This run uses the IHP SG13G2 PDK with a modified .lib file. The gates' delay, capacitance and power values were changed, so the results differ from those of the original IHP SG13G2. The other PDK files (.lef, .gds, wire RC) are unchanged.

--- src/rtl/command_packer_pkg.sv ---
// ---------------------------------------------------------------------------
// command_packer_pkg
//   Items shared by the command packer files: the default FIFO word width,
//   the command codes understood by the downstream dispatcher, the packer
//   state encoding, and a helper that forms the {command, data} word.
//   Revision: 1.0
// ---------------------------------------------------------------------------
`default_nettype none

package command_packer_pkg;

  localparam int FIFO_WIDTH = 16;

  // Dispatcher command codes. The packer itself forwards every code unchanged.
  localparam logic [7:0] CMD_DATA   = 8'h00;
  localparam logic [7:0] CMD_AUX_LO = 8'h01;
  localparam logic [7:0] CMD_AUX_HI = 8'h02;
  localparam logic [7:0] CMD_DELAY  = 8'h03;

  typedef enum logic [1:0] {
    ST_IDLE     = 2'd0,  // waiting for the command byte
    ST_HAVE_CMD = 2'd1,  // command latched, waiting for the data byte
    ST_WRITE    = 2'd2   // complete word waiting for FIFO space
  } state_e;

  function automatic logic [15:0] pack_word(input logic [7:0] cmd,
                                            input logic [7:0] data);
    return {cmd, data};
  endfunction

endpackage

`default_nettype wire

--- src/rtl/command_packer_if.sv ---
// ---------------------------------------------------------------------------
// command_packer_if
//   Host byte handshake plus input-FIFO write port of the command packer.
//   Modports:
//     slave  : the packer (accepts host bytes, writes the FIFO)
//     master : the host bridge / FIFO side
//   Signals:
//     host_data[7:0], host_valid -> packer ; host_ready <- packer
//     in_fifo_in_full -> packer ; in_fifo_in_clock, in_fifo_in_shift,
//     in_fifo_in_data[WIDTH-1:0] <- packer
//   Revision: 1.0
// ---------------------------------------------------------------------------
`default_nettype none

interface command_packer_if
  import command_packer_pkg::*;
#(
  parameter int WIDTH = FIFO_WIDTH
) ();

  logic [7:0]       host_data;
  logic             host_valid;
  logic             host_ready;
  logic             in_fifo_in_clock;
  logic             in_fifo_in_full;
  logic             in_fifo_in_shift;
  logic [WIDTH-1:0] in_fifo_in_data;

  modport slave (
    input  host_data,
    input  host_valid,
    output host_ready,
    output in_fifo_in_clock,
    input  in_fifo_in_full,
    output in_fifo_in_shift,
    output in_fifo_in_data
  );

  modport master (
    output host_data,
    output host_valid,
    input  host_ready,
    input  in_fifo_in_clock,
    output in_fifo_in_full,
    input  in_fifo_in_shift,
    input  in_fifo_in_data
  );

endinterface

`default_nettype wire

--- src/rtl/command_packer_idle_timeout.sv ---
// ---------------------------------------------------------------------------
// idle_timeout
//   Counts enabled cycles and raises a terminal-count pulse in the cycle in
//   which the count would reach LIMIT. The counter returns to zero on the
//   terminal count or on clear. LIMIT = 0 disables the timer.
//   Ports:
//     clk, rst_n : clock, asynchronous active-low reset
//     en_i       : count this cycle
//     clr_i      : return count to zero (wins over en_i)
//     tc_o       : terminal count reached this cycle (combinational)
//   Revision: 1.0
// ---------------------------------------------------------------------------
`default_nettype none

module idle_timeout #(
  parameter int LIMIT = 255
) (
  input  logic clk,
  input  logic rst_n,
  input  logic en_i,
  input  logic clr_i,
  output logic tc_o
);

  localparam int            CW     = (LIMIT > 1) ? $clog2(LIMIT) : 1;
  localparam logic [CW-1:0] TC_VAL = (LIMIT > 0) ? CW'(LIMIT - 1) : '0;
  localparam bit            ENABLE = (LIMIT != 0);

  logic [CW-1:0] count_q;
  logic [CW-1:0] count_d;

  // The count only ever holds 0..LIMIT-1: reaching LIMIT is signalled
  // combinationally from LIMIT-1 so the owner can react on the same edge.
  assign tc_o = ENABLE && en_i && (count_q == TC_VAL);

  always_comb begin
    count_d = count_q;
    if (clr_i || tc_o) begin
      count_d = '0;
    end else if (en_i && ENABLE) begin
      count_d = count_q + CW'(1);
    end
  end

  always_ff @(posedge clk or negedge rst_n) begin
    if (!rst_n) begin
      count_q <= '0;
    end else begin
      count_q <= count_d;
    end
  end

endmodule

`default_nettype wire

--- src/rtl/command_packer.sv ---
// ---------------------------------------------------------------------------
// command_packer
//   Collects a command byte followed by a data byte from the host bridge and
//   writes them as one {command, data} word into the input FIFO. A partial
//   word is dropped on flush or when the data byte does not arrive within
//   TIMEOUT_CYCLES idle cycles.
//   Ports:
//     clk, rst_n     : clock, asynchronous active-low reset
//     flush_i        : drop any partial or pending word
//     bus (slave)    : host byte handshake and FIFO write port
//     timeout_err_o  : one-cycle pulse when a partial word times out
//     word_count_o   : words written since reset (wraps)
//     busy_o         : packer is not idle
//   Revision: 1.0
// ---------------------------------------------------------------------------
`default_nettype none

module command_packer
  import command_packer_pkg::*;
#(
  parameter int FIFO_WIDTH     = command_packer_pkg::FIFO_WIDTH,
  parameter int TIMEOUT_CYCLES = 255
) (
  input  logic                  clk,
  input  logic                  rst_n,
  input  logic                  flush_i,
  command_packer_if.slave       bus,
  output logic                  timeout_err_o,
  output logic [15:0]           word_count_o,
  output logic                  busy_o
);

  state_e      state_q, state_d;
  logic [7:0]  cmd_q, cmd_d;
  logic [7:0]  data_q, data_d;
  logic        timeout_err_q, timeout_err_d;
  logic [15:0] word_count_q;

  logic        host_ready;
  logic        fifo_shift;
  logic        tmo_en;
  logic        tmo_clr;
  logic        tmo_tc;
  logic [15:0] word;

  // The idle counter only runs while a command is waiting and no byte is
  // offered. In HAVE_CMD an offered byte is always taken unless flush is
  // high, so host_valid alone stands in for acceptance when clearing.
  assign tmo_en  = (state_q == ST_HAVE_CMD) && !bus.host_valid;
  assign tmo_clr = (state_q != ST_HAVE_CMD) || bus.host_valid || flush_i;

  idle_timeout #(
    .LIMIT (TIMEOUT_CYCLES)
  ) u_idle_timeout (
    .clk   (clk),
    .rst_n (rst_n),
    .en_i  (tmo_en),
    .clr_i (tmo_clr),
    .tc_o  (tmo_tc)
  );

  always_comb begin
    state_d       = state_q;
    cmd_d         = cmd_q;
    data_d        = data_q;
    timeout_err_d = 1'b0;
    host_ready    = 1'b0;
    fifo_shift    = 1'b0;

    if (flush_i) begin
      // Flush blocks the handshake and the FIFO write for this cycle.
      state_d = ST_IDLE;
    end else begin
      unique case (state_q)
        ST_IDLE: begin
          host_ready = 1'b1;
          if (bus.host_valid) begin
            cmd_d   = bus.host_data;
            state_d = ST_HAVE_CMD;
          end
        end
        ST_HAVE_CMD: begin
          host_ready = 1'b1;
          // Acceptance takes priority over a timeout in the same cycle.
          if (bus.host_valid) begin
            data_d  = bus.host_data;
            state_d = ST_WRITE;
          end else if (tmo_tc) begin
            timeout_err_d = 1'b1;
            state_d       = ST_IDLE;
          end
        end
        ST_WRITE: begin
          if (!bus.in_fifo_in_full) begin
            fifo_shift = 1'b1;
            state_d    = ST_IDLE;
          end
        end
        default: begin
          state_d = ST_IDLE;
        end
      endcase
    end
  end

  always_ff @(posedge clk or negedge rst_n) begin
    if (!rst_n) begin
      state_q       <= ST_IDLE;
      cmd_q         <= '0;
      data_q        <= '0;
      timeout_err_q <= 1'b0;
      word_count_q  <= '0;
    end else begin
      state_q       <= state_d;
      cmd_q         <= cmd_d;
      data_q        <= data_d;
      timeout_err_q <= timeout_err_d;
      if (fifo_shift) begin
        word_count_q <= word_count_q + 16'd1;
      end
    end
  end

  // The word is built straight from the byte registers, so it only moves
  // when a byte is accepted and is steady for as long as WRITE is held.
  assign word = pack_word(cmd_q, data_q);

  generate
    if (FIFO_WIDTH > 16) begin : g_pad_word
      assign bus.in_fifo_in_data = {{(FIFO_WIDTH - 16){1'b0}}, word};
    end else begin : g_exact_word
      assign bus.in_fifo_in_data = word[FIFO_WIDTH-1:0];
    end
  endgenerate

  assign bus.in_fifo_in_clock = clk;
  assign bus.in_fifo_in_shift = fifo_shift;
  assign bus.host_ready       = host_ready;

  assign timeout_err_o = timeout_err_q;
  assign word_count_o  = word_count_q;
  assign busy_o        = (state_q != ST_IDLE);

endmodule

`default_nettype wire

--- src/flat_wrapper.sv ---
// flat-port wrapper written by rule: the top's interface ports become plain ports
module command_packer_flat import command_packer_pkg::*;
#(
  parameter int FIFO_WIDTH     = command_packer_pkg::FIFO_WIDTH,
  parameter int TIMEOUT_CYCLES = 255
)
  (clk, rst_n, flush_i, timeout_err_o, word_count_o, busy_o, bus_host_data, bus_host_valid, bus_host_ready, bus_in_fifo_in_clock, bus_in_fifo_in_full, bus_in_fifo_in_shift, bus_in_fifo_in_data);
  command_packer_if bus_i ();
  input  logic clk;
  input  logic rst_n;
  input  logic flush_i;
  output logic timeout_err_o;
  output logic [15:0] word_count_o;
  output logic busy_o;
  input wire logic [$bits(bus_i.host_data)-1:0] bus_host_data;
  input wire logic [$bits(bus_i.host_valid)-1:0] bus_host_valid;
  output wire logic [$bits(bus_i.host_ready)-1:0] bus_host_ready;
  output wire logic [$bits(bus_i.in_fifo_in_clock)-1:0] bus_in_fifo_in_clock;
  input wire logic [$bits(bus_i.in_fifo_in_full)-1:0] bus_in_fifo_in_full;
  output wire logic [$bits(bus_i.in_fifo_in_shift)-1:0] bus_in_fifo_in_shift;
  output wire logic [$bits(bus_i.in_fifo_in_data)-1:0] bus_in_fifo_in_data;
  assign bus_i.host_data = bus_host_data;
  assign bus_i.host_valid = bus_host_valid;
  assign bus_host_ready = bus_i.host_ready;
  assign bus_in_fifo_in_clock = bus_i.in_fifo_in_clock;
  assign bus_i.in_fifo_in_full = bus_in_fifo_in_full;
  assign bus_in_fifo_in_shift = bus_i.in_fifo_in_shift;
  assign bus_in_fifo_in_data = bus_i.in_fifo_in_data;
  command_packer #(.FIFO_WIDTH(FIFO_WIDTH), .TIMEOUT_CYCLES(TIMEOUT_CYCLES)) u_core (.clk(clk), .rst_n(rst_n), .flush_i(flush_i), .bus(bus_i), .timeout_err_o(timeout_err_o), .word_count_o(word_count_o), .busy_o(busy_o));
endmodule
--- config.mk ---
export PLATFORM = ihp-sg13g2
export DESIGN_NAME = command_packer_flat
export DESIGN_NICKNAME = d
export VERILOG_FILES = /design/src/rtl/command_packer_pkg.sv /design/src/rtl/command_packer_if.sv /design/src/rtl/command_packer_idle_timeout.sv /design/src/rtl/command_packer.sv /design/src/flat_wrapper.sv
export SDC_FILE = /design/constraint.sdc
export NUM_CORES = 1
export LEC_CHECK = 0
export BUFFER_PORTS_ARGS = -buffer_cell sg13g2_buf_2
export CAP_MARGIN = 20
export CORE_ASPECT_RATIO = 0.75
export CORE_UTILIZATION = 49
export CTS_BUF_LIST = sg13g2_buf_2 sg13g2_buf_4 sg13g2_buf_8
export CTS_CLUSTER_SIZE = 5
export DETAILED_ROUTE_END_ITERATION = 6
export LIB_FILES = /design/modified/sg13g2_stdcell_typ_1p20V_25C.lib
export PLACE_DENSITY = 0.79
export SETUP_SLACK_MARGIN = 0.02
export SLEW_MARGIN = 20
export SYNTH_ARGS = -nofsm -noshare
export SYNTH_HDL_FRONTEND = slang
export SYNTH_SLANG_ARGS = --single-unit
--- constraint.sdc ---
create_clock -name clk -period 1.1 [get_ports clk]
set_input_delay 0.22 -clock clk [delete_from_list [all_inputs] [get_ports clk]]
set_output_delay 0.22 -clock clk [all_outputs]
set_load 0.02 [all_outputs]
--- ihp-sg13g2_excerpts/config.mk ---
# From ihp-sg13g2/config.mk (excerpt)
# A value set with ?= is a default, which the design's own settings replace.
export DONT_USE_CELLS += \
sg13g2_lgcp_1 \
sg13g2_sighold \
sg13g2_slgcp_1 \
sg13g2_dfrbp_2
export IO_PLACER_V ?= Metal2
export IO_PLACER_H ?= Metal3
export CORE_MARGIN ?= 17.5
export PLACE_DENSITY ?= 0.65
export MIN_ROUTING_LAYER    ?= Metal2
export MAX_ROUTING_LAYER    ?= Metal5
--- ihp-sg13g2_excerpts/tech.lef ---
# From ihp-sg13g2/lef/sg13g2_tech.lef (excerpt)
LAYER Metal1
  TYPE ROUTING ;
  DIRECTION HORIZONTAL ;
  PITCH 0.42 ;
  WIDTH 0.16 ;
END Metal1
LAYER Metal2
  TYPE ROUTING ;
  DIRECTION VERTICAL ;
  PITCH 0.48 ;
  WIDTH 0.20 ;
END Metal2
LAYER Metal3
  TYPE ROUTING ;
  DIRECTION HORIZONTAL ;
  PITCH 0.42 ;
  WIDTH 0.20 ;
END Metal3
LAYER Metal4
  TYPE ROUTING ;
  DIRECTION VERTICAL ;
  PITCH 0.48 ;
  WIDTH 0.20 ;
END Metal4
LAYER Metal5
  TYPE ROUTING ;
  DIRECTION HORIZONTAL ;
  PITCH 0.42 ;
  WIDTH 0.20 ;
END Metal5
# From ihp-sg13g2/lef/sg13g2_stdcell.lef (excerpt)
SITE CoreSite
  CLASS CORE ;
  SIZE 0.48 BY 3.78 ;
END CoreSite
--- ihp-sg13g2_excerpts/setRC.tcl ---
# From ihp-sg13g2/setRC.tcl (excerpt)
# Resistance in kohm and capacitance in pF, per um of wire. Final timing uses extracted values instead.
set_layer_rc -layer Metal2 -resistance 2.53519E-03 -capacitance 1.69121E-04
set_layer_rc -layer Metal3 -resistance 1.54329E-03 -capacitance 1.82832E-04
set_layer_rc -layer Metal4 -resistance 6.31424E-04 -capacitance 1.66454E-04
set_layer_rc -layer Metal5 -resistance 6.84051E-04 -capacitance 8.57431E-05
set_wire_rc -signal -resistance 2.07259E-03 -capacitance 1.73072E-04
set_wire_rc -clock -resistance 2.48603E-03 -capacitance 1.44812E-04
--- ihp-sg13g2_excerpts/modified/cells.lib ---
/* modified .lib: these are not the original PDK's values */
/* Excerpt of the modified library that the flow read. Cells: for some kinds of gate, the type with
   the most total area after synthesis of run 1. The tables are samples, cut to their first index
   points. Other cells, attributes and tables are omitted. */
/* /design/modified/sg13g2_stdcell_typ_1p20V_25C.lib (modified) */
library (sg13g2_stdcell_typ_1p20V_25C) {
  delay_model : table_lookup;
  capacitive_load_unit (1,pf);
  leakage_power_unit : "1pW";
  time_unit : "1ns";
  voltage_unit : "1V";
  nom_voltage : 1.2;
  power_lut_template (POWER_7x7ds1) {
    variable_1 : input_transition_time;
    variable_2 : total_output_net_capacitance;
  }
  lu_table_template (TIMING_DELAY_7x7ds1) {
    variable_1 : input_net_transition;
    variable_2 : total_output_net_capacitance;
  }
  power_lut_template (passive_POWER_7x1ds1) {
    variable_1 : input_transition_time;
  }
  cell (sg13g2_a22oi_1) {
    area : 10.8486;
    cell_leakage_power : 118.035;
    pin (Y) {
      direction : "output";
      function : "!((A1*A2)+(B1*B2))";
      timing () {
        related_pin : "A1";
        timing_sense : negative_unate;
        timing_type : combinational;
        cell_rise (TIMING_DELAY_7x7ds1) {
          index_1 ("0.0186, 0.0966, 0.174");
          index_2 ("0.001, 0.0234");
          values ( \
            "0.0378527, 0.129885", \
            "0.0574196, 0.153199", \
            "0.0690554, 0.172605" \
          );
        }
      }
    }
    pin (A1) {
      direction : "input";
      capacitance : 0.0037864;
    }
    pin (A2) {
      direction : "input";
      capacitance : 0.00377674;
    }
    pin (B1) {
      direction : "input";
      capacitance : 0.0037062;
    }
    pin (B2) {
      direction : "input";
      capacitance : 0.00367878;
    }
  }
  cell (sg13g2_and4_1) {
    area : 14.5152;
    cell_leakage_power : 130.642;
    pin (X) {
      direction : "output";
      function : "(A*B*C*D)";
      timing () {
        related_pin : "A";
        timing_sense : positive_unate;
        timing_type : combinational;
        cell_rise (TIMING_DELAY_7x7ds1) {
          index_1 ("0.0186, 0.0966");
          index_2 ("0.001, 0.0234");
          values ( \
            "0.0887507, 0.153387", \
            "0.112211, 0.177382" \
          );
        }
      }
    }
    pin (A) {
      direction : "input";
      capacitance : 0.00315179;
    }
    pin (B) {
      direction : "input";
      capacitance : 0.0033194;
    }
    pin (C) {
      direction : "input";
      capacitance : 0.00331328;
    }
    pin (D) {
      direction : "input";
      capacitance : 0.00332387;
    }
  }
  cell (sg13g2_buf_1) {
    area : 7.2576;
    cell_leakage_power : 104.801;
    pin (X) {
      direction : "output";
      function : "A";
      timing () {
        related_pin : "A";
        timing_sense : positive_unate;
        timing_type : combinational;
        cell_rise (TIMING_DELAY_7x7ds1) {
          index_1 ("0.0186, 0.0966, 0.174");
          index_2 ("0.001, 0.0234");
          values ( \
            "0.0352876, 0.0818736", \
            "0.0589118, 0.105952", \
            "0.0736895, 0.121253" \
          );
        }
      }
    }
    pin (A) {
      direction : "input";
      capacitance : 0.00271607;
    }
  }
  cell (sg13g2_dfrbpq_1) {
    area : 48.9888;
    cell_leakage_power : 490.095;
    pin (Q) {
      direction : "output";
      function : "IQ";
      timing () {
        related_pin : "CLK";
        timing_sense : non_unate;
        timing_type : rising_edge;
        cell_rise (TIMING_DELAY_7x7ds1) {
          index_1 ("0.0186, 0.0966, 0.174");
          index_2 ("0.001, 0.0234");
          values ( \
            "0.168817, 0.23928", \
            "0.209394, 0.280478", \
            "0.237116, 0.30807" \
          );
        }
      }
    }
    pin (CLK) {
      direction : "input";
      capacitance : 0.00310204;
      internal_power () {
        rise_power (passive_POWER_7x1ds1) {
          index_1 ("0.0186, 0.0966, 0.174");
          values ( \
            "0.00751182, 0.00724914, 0.00726709" \
          );
        }
      }
    }
    pin (D) {
      direction : "input";
      capacitance : 0.00158997;
    }
    pin (RESET_B) {
      direction : "input";
      capacitance : 0.00569706;
    }
    ff (IQ,IQN) {
      clear : "RESET_B'";
      clocked_on : "CLK";
      next_state : "D";
    }
  }
  cell (sg13g2_inv_1) {
    area : 5.4432;
    cell_leakage_power : 100.805;
    pin (Y) {
      direction : "output";
      function : "!(A)";
      timing () {
        related_pin : "A";
        timing_sense : negative_unate;
        timing_type : combinational;
        cell_rise (TIMING_DELAY_7x7ds1) {
          index_1 ("0.0186, 0.0966");
          index_2 ("0.001, 0.0234");
          values ( \
            "0.0131614, 0.054334", \
            "0.0254934, 0.0815226" \
          );
        }
      }
    }
    pin (A) {
      direction : "input";
      capacitance : 0.00387106;
    }
  }
  cell (sg13g2_mux2_1) {
    area : 18.144;
    cell_leakage_power : 327.631;
    pin (X) {
      direction : "output";
      function : "(!S*A0)+(S*A1)";
      timing () {
        related_pin : "A0";
        timing_sense : positive_unate;
        timing_type : combinational;
        cell_rise (TIMING_DELAY_7x7ds1) {
          index_1 ("0.0186, 0.0966, 0.174");
          index_2 ("0.001, 0.0234");
          values ( \
            "0.0637652, 0.120764", \
            "0.0924288, 0.149696", \
            "0.111934, 0.169922" \
          );
        }
      }
      internal_power () {
        related_pin : "S";
        rise_power (POWER_7x7ds1) {
          index_1 ("0.0186, 0.0966, 0.174");
          index_2 ("0.001, 0.0234, 0.039");
          values ( \
            "0.00735218, 0.00766047, 0.00768274", \
            "0.0072782, 0.00757085, 0.00761816", \
            "0.00725293, 0.00748823, 0.00753813" \
          );
        }
      }
    }
    pin (A0) {
      direction : "input";
      capacitance : 0.00322544;
    }
    pin (A1) {
      direction : "input";
      capacitance : 0.00334615;
    }
    pin (S) {
      direction : "input";
      capacitance : 0.00585836;
    }
  }
  cell (sg13g2_nand3_1) {
    area : 9.072;
    cell_leakage_power : 111.597;
    pin (Y) {
      direction : "output";
      function : "!(A*B*C)";
      timing () {
        related_pin : "A";
        timing_sense : negative_unate;
        timing_type : combinational;
        cell_rise (TIMING_DELAY_7x7ds1) {
          index_1 ("0.0186, 0.0966");
          index_2 ("0.001, 0.0234, 0.039");
          values ( \
            "0.0199825, 0.069722, 0.103448", \
            "0.0384495, 0.103247, 0.138058" \
          );
        }
      }
    }
    pin (A) {
      direction : "input";
      capacitance : 0.00334053;
    }
    pin (B) {
      direction : "input";
      capacitance : 0.00349101;
    }
    pin (C) {
      direction : "input";
      capacitance : 0.00345584;
    }
  }
  cell (sg13g2_nor2_1) {
    area : 7.2576;
    cell_leakage_power : 97.0205;
    pin (Y) {
      direction : "output";
      function : "!(A+B)";
      timing () {
        related_pin : "A";
        timing_sense : negative_unate;
        timing_type : combinational;
        cell_rise (TIMING_DELAY_7x7ds1) {
          index_1 ("0.0186, 0.0966, 0.174");
          index_2 ("0.001, 0.0234, 0.039");
          values ( \
            "0.0356557, 0.146979, 0.223292", \
            "0.055769, 0.173434, 0.250003", \
            "0.0666978, 0.196517, 0.274062" \
          );
        }
      }
    }
    pin (A) {
      direction : "input";
      capacitance : 0.00270621;
    }
    pin (B) {
      direction : "input";
      capacitance : 0.00259796;
    }
  }
  cell (sg13g2_o21ai_1) {
    area : 9.072;
    cell_leakage_power : 124.107;
    pin (Y) {
      direction : "output";
      function : "!((A1+A2)*B1)";
      timing () {
        related_pin : "A1";
        timing_sense : negative_unate;
        timing_type : combinational;
        cell_rise (TIMING_DELAY_7x7ds1) {
          index_1 ("0.0186, 0.0966");
          index_2 ("0.001, 0.0234");
          values ( \
            "0.0728572, 0.243753", \
            "0.10393, 0.279075" \
          );
        }
      }
    }
    pin (A1) {
      direction : "input";
      capacitance : 0.0030344;
    }
    pin (A2) {
      direction : "input";
      capacitance : 0.00300654;
    }
    pin (B1) {
      direction : "input";
      capacitance : 0.00288867;
    }
  }
  cell (sg13g2_or2_2) {
    area : 10.8864;
    cell_leakage_power : 226.961;
    pin (X) {
      direction : "output";
      function : "(A+B)";
      timing () {
        related_pin : "A";
        timing_sense : positive_unate;
        timing_type : combinational;
        cell_rise (TIMING_DELAY_7x7ds1) {
          index_1 ("0.0186, 0.0966, 0.174");
          index_2 ("0.001, 0.0468, 0.078");
          values ( \
            "0.0632485, 0.131278, 0.172749", \
            "0.102716, 0.171475, 0.21293", \
            "0.129677, 0.200472, 0.241859" \
          );
        }
      }
    }
    pin (A) {
      direction : "input";
      capacitance : 0.00250521;
    }
    pin (B) {
      direction : "input";
      capacitance : 0.0023293;
    }
  }
  cell (sg13g2_xnor2_1) {
    area : 14.5152;
    cell_leakage_power : 257.092;
    pin (Y) {
      direction : "output";
      function : "!(A^B)";
      timing () {
        related_pin : "A";
        timing_sense : non_unate;
        timing_type : combinational;
        cell_rise (TIMING_DELAY_7x7ds1) {
          index_1 ("0.0186, 0.0966");
          index_2 ("0.001, 0.0234");
          values ( \
            "0.0609236, 0.208785", \
            "0.0917703, 0.244813" \
          );
        }
      }
      internal_power () {
        related_pin : "B";
        rise_power (POWER_7x7ds1) {
          index_1 ("0.0186, 0.0966");
          index_2 ("0.001, 0.0234, 0.039");
          values ( \
            "0.00763647, 0.00760474, 0.00743148", \
            "0.00731277, 0.00746412, 0.00742734" \
          );
        }
      }
    }
    pin (A) {
      direction : "input";
      capacitance : 0.00567801;
    }
    pin (B) {
      direction : "input";
      capacitance : 0.00513919;
    }
  }
}
# results with the modified .lib
# After elaboration in Yosys (flattened, before gate mapping)
# Cells that the tools add are included.
dict set report op_classes {
  n_addsub 2
  n_eq_ne 7
  n_mux 17
  bitwise 1
  reduce_logical 13
}
# cell count
set ops {}
lappend ops {{16-bit by 1-bit adder with 16-bit output, second input constant} 1}
lappend ops {{8-bit 2-to-1 mux} 2}
lappend ops {{2-bit 2-to-1 mux} 5}
lappend ops {{1-bit 2-to-1 mux} 9}
lappend ops {{3-bit AND reduction} 3}
lappend ops {{8-bit by 1-bit adder with 8-bit output, second input constant} 1}
lappend ops {{8-bit == test, second input constant} 1}
lappend ops {{3-bit inequality test, second input constant} 2}
lappend ops {{2-bit one-hot mux with 3 select lines} 1}
lappend ops {{4-bit inequality test, second input constant} 1}
lappend ops {{2-bit nonzero test} 2}
lappend ops {{1-bit logical OR} 3}
lappend ops {{2-bit by 1-bit == test with 1-bit output, second input constant} 1}
lappend ops {{2-bit == test, second input constant} 1}
lappend ops {{1-bit logical AND} 2}
lappend ops {{2-bit logical NOT} 1}
lappend ops {{2-bit by 1-bit inequality test with 1-bit output, second input constant} 1}
lappend ops {{2-bit OR reduction} 1}
lappend ops {{1-bit logical NOT} 1}
lappend ops {{1-bit NOT} 1}
dict set report totals {
  reg_bits 43
  inputBits 13
  output_inout_bits 37
  elab_cells 46
}

# Longest topological paths before layout
# Gate-level depths: netlist of run 1.
dict set report depth {
  ltp_word 7
  depth_mapped 5
  depth_no_buf 4
}

# Cells and area by module
# From an unflattened synthesis of run 1, not the netlist that was laid out.
dict set report unflattened {
  hier_cells 157
  hier_area_um2 3461.9
}
# mod instances cells_per_inst area_each_um2 seq_area_each_um2
set by_module_without_submodules {}
lappend by_module_without_submodules {command_packer 1 111 2685.3 1714.6}
lappend by_module_without_submodules {idle_timeout 1 46 776.6 391.9}

# Cells and area after synthesis of run 1, for the excerpt's cell types
# cell count area_um2
set synth_cells_by_type {}
lappend synth_cells_by_type {dfrbpq_1 43 2106.5}
lappend synth_cells_by_type {mux2_1 16 290.3}
lappend synth_cells_by_type {xnor2_1 15 217.7}
lappend synth_cells_by_type {nand3_1 9 81.6}
lappend synth_cells_by_type {nor2_1 11 79.8}
lappend synth_cells_by_type {and4_1 2 29.0}
lappend synth_cells_by_type {buf_1 4 29.0}
lappend synth_cells_by_type {or2_2 2 21.8}
lappend synth_cells_by_type {inv_1 3 16.3}
lappend synth_cells_by_type {a22oi_1 1 10.8}
lappend synth_cells_by_type {o21ai_1 1 9.1}
lappend synth_cells_by_type {{types not in the excerpt (12)} 37 395.5}
lappend synth_cells_by_type {{all cells} 144 3287.7}

# results with the modified .lib
==> key figures, run 1 <==
Timing
  – Final worst path period share: 92.4%
  – Max Fclk: just under 1 GHz
  – Final setup vio count: 0
  – RSZ-0062 raised after global routing: yes
  – Setup TNS Final: 0 ns
  – Hold Fails Final Rpt: 0
  – Crit path time final: 1.02 ns
  – Actual slew at the worst max-slew pin: approximately 0.21 ns
  – Slew HR: roughly 90%
  – Hold slack: 0.170 ns
  – Slew Limit Fails: 0
  – Pins over their fanout limit: 0
  – Final Skew: 0.00772 ns

Flow run
  – Max cap viols: 0

Setup path
  – Critical path endpoint category: output pin
  – CP arrival: 0.80 ns
  – CP Max Fanout: 6
  – CP Launch Type: register
  – Required @ worst endpoint: between 0.8 and 0.9 ns
  – CP Class: reg -> out

Cells and area
  – ANT cells: 0
  – Share of cells above drive strength 1: 31.3%
  – Area Overhead vs Synth: 21.1%
  – FF+latch area: 0.00211 sq mm
  – Layout Nets: 228
  – # fillers: 327
  – Multi-input logic area: 0.00114 sq mm
  – Non-Filler Cell Area, Final: between 0.003 and 0.004 sq mm
  – Core Util, Final: 62.2%

Min path
  – Hold crit path type: in -> reg

Clock tree
  – Worst-path clk slew: about 0.04 ns
  – Clk Latency, worst-skew pair: between 0.15 and 0.2 ns
  – CTS tree: done
  – Post-CTS Hold Buffers: 0
  – Root Driver: buf_4
  – Number of CTS-inserted buffers: 9
  – Bufs on Longest Clock Path: 2
  – H-tree Lvls: 3

Synthesis
  – Net Count, Synth: 157
  – #FFs+latches synth: 43
  – Share of the synthesized area in the top cell type: 64.1%
  – Syn Area/Cell: about 23 sq um
  – Synth unique cells: 23
  – Register area share after synthesis: approximately 64%
  – Synth area leader: dfrbpq_1
  – Synth warnings: 1
  – Syn Std Cell Area: 0.00329 sq mm
  – Syn Inst Count: approximately 140
  – Area contributors post-synth: dfrbpq_1, mux2_1, xnor2_1

Floorplanning
  – Width of the die: between 100 and 150 um
  – Full die area: roughly 0.014 sq mm
  – # rows: 18
  – I/O Pins: 50
  – DIE HEIGHT: 106 um
  – Core region area: 0.00640 sq mm
  – # Taps: 0
  – Initial Util: 51.4%

Placement
  – Placed Instance Area: 0.00381 sq mm
  – I/O Buffers: 49
  – DP Wirelength: ~4.4 mm
  – Routability Congestion: approximately 0.55

Drt
  – Vias: 1,229
  – Routed wire per std cell: 26.1 um
  – Metal3 wire len: ~2.6 mm
  – 1st-pass router iterations: 4
  – Post-Route WL: between 5 and 6 mm
  – Final ANT Viol Nets: 0
  – Avg Vias per Cell: 5.66
  – Drt initial violations: 34
  – Routed wl Metal4: 52 um
  – DRC violations left: 0
  – WL Metal2: between 3 and 4 mm

GRT
  – Initial antenna violation count: 0
  – Largest net degree at the start of global routing: 9
  – Vias in the first global route: 1,359
  – GRT overflow: 0
  – First-pass GRT wire length: 8.95 mm
  – Total GRT Usage: 6.21%

Power
  – PD cells: 705 mW/mm^2
  – Pwr Total: 0.00281 W
  – Leakage power: approximately 230 nW
  – VDD IR-drop max: 0.00473 V

Run status
  – Status: completed
==> flip-flops by register name (all words and copies together) (netlist names) <==
signal                         flops
u_core.timeout_err_o               1
u_core.data_q                      8
u_core.cmd_q                       8
u_core.state_q                     2
u_core.word_count_o               16
u_core.u_idle_timeout.count_q      8
==> cell type report <==
cell class / count / area share [%]
clock buffer: 14 / 4.42
inverter: 3 / 0.410
multi-input combinational: 94 / 28.5
sequential: 43 / 52.9
timing repair buffer: 63 / 13.8
==> what timing repair did <==
action,4_1_cts,5_1_grt
setup endpoints to repair,0,11
setup buffers,0,1
resized for setup,0,1
==> worst paths after layout <==
kind	startpoint	endpoint	slack [ns]	cells past startpoint
max	u_core.state_q[1]	bus_in_fifo_in_shift	0.08	3
min	flush_i	u_core.state_q[1]	0.17	2
max reg2reg	u_core.state_q[1]	u_core.word_count_o[11]	0.11	5
min reg2reg	u_core.cmd_q[2]	u_core.cmd_q[2]	0.32	1
max in group asynchronous	rst_n	u_core.word_count_o[11]	0.55	3
min in group asynchronous	rst_n	u_core.u_idle_timeout.count_q[7]	0.27	1
==> critical path: stages (launching register included) <==
cell and delay (ns):
dfrbpq_1 0.26, nand2b_1 0.10, nor2_1 0.17, buf_2 0.11
==> where the power goes <==
part           switching (W)  internal [W]  total, W
Clock               0.000397      0.000311  0.000709
Combinational       0.000249      0.000172  0.000421
Sequential         0.0000765       0.00160   0.00168
Total               0.000722       0.00208   0.00281
==> cells by family after synthesis <==
kind of cell / Yosys count / synth area share, %
AO/OA/AOI/OAI: 3 / 0.882
XOR/XNOR: 22 / 9.71
buffers and inverters: 7 / 1.38
flip-flops: 43 / 64.1
multiplexers: 16 / 8.83
AND/OR/NAND/NOR: 53 / 15.1
==> routing by layer <==
metal	global-route usage, %	part of all wire (%)
Metal5	0	0
Metal4	0	0.92
Metal3	10.2	45
Metal2	15.2	54
==> placed cells by master (no fill, tap or decap), types with 3 or more instances in the layout <==
cell type	count
and2_1	3
buf_1	13
buf_2	55
buf_4	9
dfrbpq_1	43
inv_1	3
mux2_1	16
nand2_1	8
nand2b_1	4
nand3_1	9
nand4_1	6
nor2_1	11
xnor2_1	15
xor2_1	7
==> cells in the mapped netlist <==
cell and instances:
nor2_1 11, and4_1 2, nor4_2 1, nand4_1 6, dfrbpq_1 43, nand3_1 9
nor3_1 2, or2_2 2, xnor2_1 15, a21oi_1 1, or3_2 1, xor2_1 7
a22oi_1 1, inv_1 3, mux2_1 16, or4_1 1, nor2b_1 2, and2_1 3
nor4_1 1, nand2b_1 4, nand2_1 8, buf_1 4, o21ai_1 1
==> per-stage QoR <==
| stage | instances | setup WS, ns |
|---|---|---|
| 5_1_grt | 217 | 0.0146 |
| 2_1_floorplan | 144 | 0.0589 |
| 4_1_cts | 216 | 0.0711 |
| 3_5_place_dp | 203 | 0.0526 |
| 3_3_place_gp | 203 | 0.0867 |
| 6_report | 217 | 0.0831 |
Power figures use the tool's default switching activity.
==> run 2, diff against run 1 <==
--- a/config.mk
+++ b/config.mk
@@ -5,12 +5,12 @@
 export SDC_FILE = /design/constraint.sdc
 export NUM_CORES = 1
 export LEC_CHECK = 0
+export ABC_AREA = 1
 export BUFFER_PORTS_ARGS = -buffer_cell sg13g2_buf_2
 export CAP_MARGIN = 20
 export CORE_ASPECT_RATIO = 0.75
 export CORE_UTILIZATION = 49
 export CTS_BUF_LIST = sg13g2_buf_2 sg13g2_buf_4 sg13g2_buf_8
-export CTS_CLUSTER_SIZE = 5
 export DETAILED_ROUTE_END_ITERATION = 6
 export LIB_FILES = /design/modified/sg13g2_stdcell_typ_1p20V_25C.lib
 export PLACE_DENSITY = 0.79
# results with the modified .lib
==> key figures, run 2 <==
Run status
  – Status: completed

Synthesis
  – Synth area leader: dfrbpq_1
  – Share of the synthesized area in the top cell type: 63.0% (-1.1 points)
  – Syn Inst Count: 187 (+30%)
  – Dominant synthesized flop cell: dfrbpq_1
  – #FFs+latches synth: 43 (unchanged)
  – Syn Std Cell Area: 0.00334 sq mm (+1.7%)
  – Syn Area/Cell: 17.9 sq um (-22%)
  – Synth unique cells: 21 (-8.7%)
  – Leading cell types by count after synthesis: dfrbpq_1, nand2_1, inv_1
  – Register area share after synthesis: 63.0% (-1.1 points)
  – Most used standard cell by instance count after synthesis: dfrbpq_1
  – Area contributors post-synth: dfrbpq_1, nand2_1, xnor2_1
  – Synth warnings: 1 (unchanged)
  – Net Count, Synth: 200 (+27%)

Timing
  – Final worst path period share: 93.7% (+1.2 points)
  – Max Fclk: 0.971 GHz (-1.3%)
  – Setup TNS Final: 0 ns (unchanged)
  – Crit path time final: 1.03 ns (+0.0133 ns)
  – Final setup vio count: 0 (unchanged)
  – Slew HR: 93.1% (+1.3 points)
  – RSZ-0062 raised after global routing: yes
  – Pins over their fanout limit: 0 (unchanged)
  – Final Skew: 0.00518 ns (-0.00254 ns)
  – Hold Fails Final Rpt: 0 (unchanged)
  – Slew Limit Fails: 0 (unchanged)
  – Actual slew at the worst max-slew pin: 0.174 ns (-0.0323 ns)

Power
  – Sw Pwr: 0.000723 W (about the same)
  – Comb power frac: 14.2% (-0.8 points)
  – Clock power frac: 26.0% (+0.7 points)
  – PD cells: 663 mW/mm^2 (-5.9%)
  – Pwr Total: 0.00276 W (-1.7%)
  – VDD IR-drop max: 0.00546 V (+16%)
  – Internal Power: 0.00203 W (-2.4%)
  – Switching part of the total power: 26.2% (+0.47 points)
  – Leakage power: 215 nW (-6.2%)
  – Sequential power share: 59.8% (about the same)

Cells and area
  – Area Overhead vs Synth: 24.3%
  – Largest register FFs: 16 (unchanged)
  – Share of cells above drive strength 1: 28.5% (-2.9 points)
  – Layout Nets: 285 (+25%)
  – ANT cells: 0 (unchanged)
  – Most frequent cells in the layout: buf_2, dfrbpq_1, nand2_1
  – Leading cell type in the layout, fill and taps excluded: buf_2

Floorplanning
  – Initial Util: 51.7% (+0.35 points)
  – DIE HEIGHT: 107 um (+0.57%)
  – Core region area: 0.00647 sq mm (+1.0%)
  – # rows: 18 (unchanged)
  – # Taps: 0 (unchanged)
  – Width of the die: 130 um (+0.62%)
  – I/O Pins: 50 (unchanged)
  – Full die area: 0.0139 sq mm (+1.2%)

Setup path
  – CP Max Fanout: 3 (-3)
  – CP arrival: 1.05 ns (+0.25 ns)
  – R2R Path End: u_core.word_count_o[13]
  – Required @ worst endpoint: 1.12 ns (+0.24 ns)
  – CP Class: reg -> reg
  – Reg2Reg Setup Slack: 0.07 ns (-0.04 ns)
  – Critical path endpoint category: register
  – CP Launch Type: register
  – FF-to-FF Start: u_core.word_count_o[3]
  – Crit. Startpoint: u_core.word_count_o[3]
  – Crit path to: u_core.word_count_o[13]
  – R2R depth: 8 (+3)

Drt
  – Final ANT Viol Nets: 0 (unchanged)
  – DRC violations left: 0 (unchanged)
  – Drt initial violations: 53 (+56%)
  – Avg Vias per Cell: 5.28 (-6.7%)
  – 1st-pass router iterations: 4 (unchanged)
  – Post-Route WL: 5.66 mm (about the same)
  – WL Metal2: 2.96 mm (-3.2%)
  – Routed wl Metal4: 42 um (-19%)
  – Vias: 1,448 (+18%)
  – Routed wire per std cell: 20.7 um (-21%)
  – Metal3 wire len: 2.67 mm (+4.1%)

Flow run
  – Max cap viols: 0 (unchanged)

Clock tree
  – Worst-path clk slew: 0.03 ns (about the same)
  – H-tree Lvls: 3 (unchanged)
  – Number of CTS-inserted buffers: 9 (unchanged)
  – Root Driver: buf_4
  – Bufs on Longest Clock Path: 2 (unchanged)
  – Clk Latency, worst-skew pair: 0.16 ns (about the same)
  – CTS tree: done

Placement
  – Routability Congestion: 0.490 (-11%)
  – I/O Buffers: 49 (unchanged)
  – DP Wirelength: 4.53 mm (+3.5%)

GRT
  – Vias in the first global route: 1,526 (+12%)
  – Initial antenna violation count: 0 (unchanged)
  – GRT overflow: 0 (unchanged)
  – Largest net degree at the start of global routing: 9 (unchanged)
  – First-pass GRT wire length: 9.12 mm (+1.9%)
  – Total GRT Usage: 5.94% (-0.27 points)

Min path
  – Hold crit path type: in -> reg
-- run 2: changes by cell type after synthesis, sizes merged, moves of 3 or more --
| cell | delta |
|---|---|
| a21oi | +4 |
| nor2b | +3 |
| xor2 | -5 |
| xnor2 | -4 |
| mux2 | -16 |
| and2 | -3 |
| nand2 | +22 |
| nor3 | +9 |
| o21ai | +16 |
| inv | +24 |
-- run 2: critical path, cell delays in order (launching register included) --
cell and delay [ns]:
dfrbpq_2 0.22, nand2_2 0.05, nor2_2 0.05, nand4_1 0.09, nor3_2 0.10, nand4_1 0.09
buf_2 0.08, nor3_2 0.09, xnor2_1 0.13
-- run 2: kinds of logic (layout without fill, tap and decap cells) --
kind of cell,after synthesis,after routing,share of synthesized area (%)
DFF,43,43,63.0
xor gates and xnor gates,13,13,5.64
AOI/OAI and AO/OA,22,22,5.97
buffers and inverters,33,120,5.75
and+or+nand+nor,76,76,19.6
-- run 2: metal layers --
layer	part of all wire (%)	global-route usage [%]	vias to the layer above
Metal1	-	-	805
Metal2	52	14.4	629
Metal4	0.74	0	0
Metal3	47	10.0	14
Metal5	0	0	-
-- run 2: repair_timing --
item	4_1_cts	5_1_grt
hold buffers	0	0
setup endpoints to repair	1	8
setup buffers	1	7
gates resized for setup	0	4
pin swaps	0	2
-- run 2: worst min path at each step --
stage                                     startpoint                                to  slack (ns)  cells after the start
finish                                       flush_i              u_core.timeout_err_o        0.17                      2
global route                                 flush_i              u_core.timeout_err_o        0.16                      2
global placement                                 clk              bus_in_fifo_in_clock        0.27                      1
detailed placement                               clk              bus_in_fifo_in_clock        0.27                      1
floorplan           u_core.u_idle_timeout.count_q[6]  u_core.u_idle_timeout.count_q[6]        0.27                      2
CTS                                          flush_i              u_core.timeout_err_o        0.16                      2
-- run 2: layout make-up --
cell class / instances / area [sq um]
fill: 327 / 2310
sequential: 43 / 2110
inverter: 27 / 149
multi-input combinational: 111 / 1050
clock buffer: 14 / 176
timing repair buffer: 79 / 668
-- run 2: power groups by stage --
stage / registers [W] / logic (W) / clock network (W)
global route: 0.00166 / 0.000436 / 0.000788
detailed placement: 0.00166 / 0.000395 / 0.0000408
floorplan: 0.00175 / 0.0000969 / 0.0000351
finish: 0.00165 / 0.000392 / 0.000716
CTS: 0.00165 / 0.000393 / 0.000729
global placement: 0.00166 / 0.000385 / 0.0000408
-- run 2: through the flow --
stage          cell area [sq um]  hold WS, ns  utilization [%]  setup slack (ns)  std cells
3_5_place_dp                3920        0.274             60.6            0.0296        253
2_1_floorplan               3340        0.269                -            0.0332        187
6_report                    4160        0.171             64.3            0.0698        274
3_3_place_gp                3920        0.274             60.6            0.0812        253
5_1_grt                     4160        0.161             64.3           0.00398        274
4_1_cts                     4090        0.164             63.3            0.0362        267
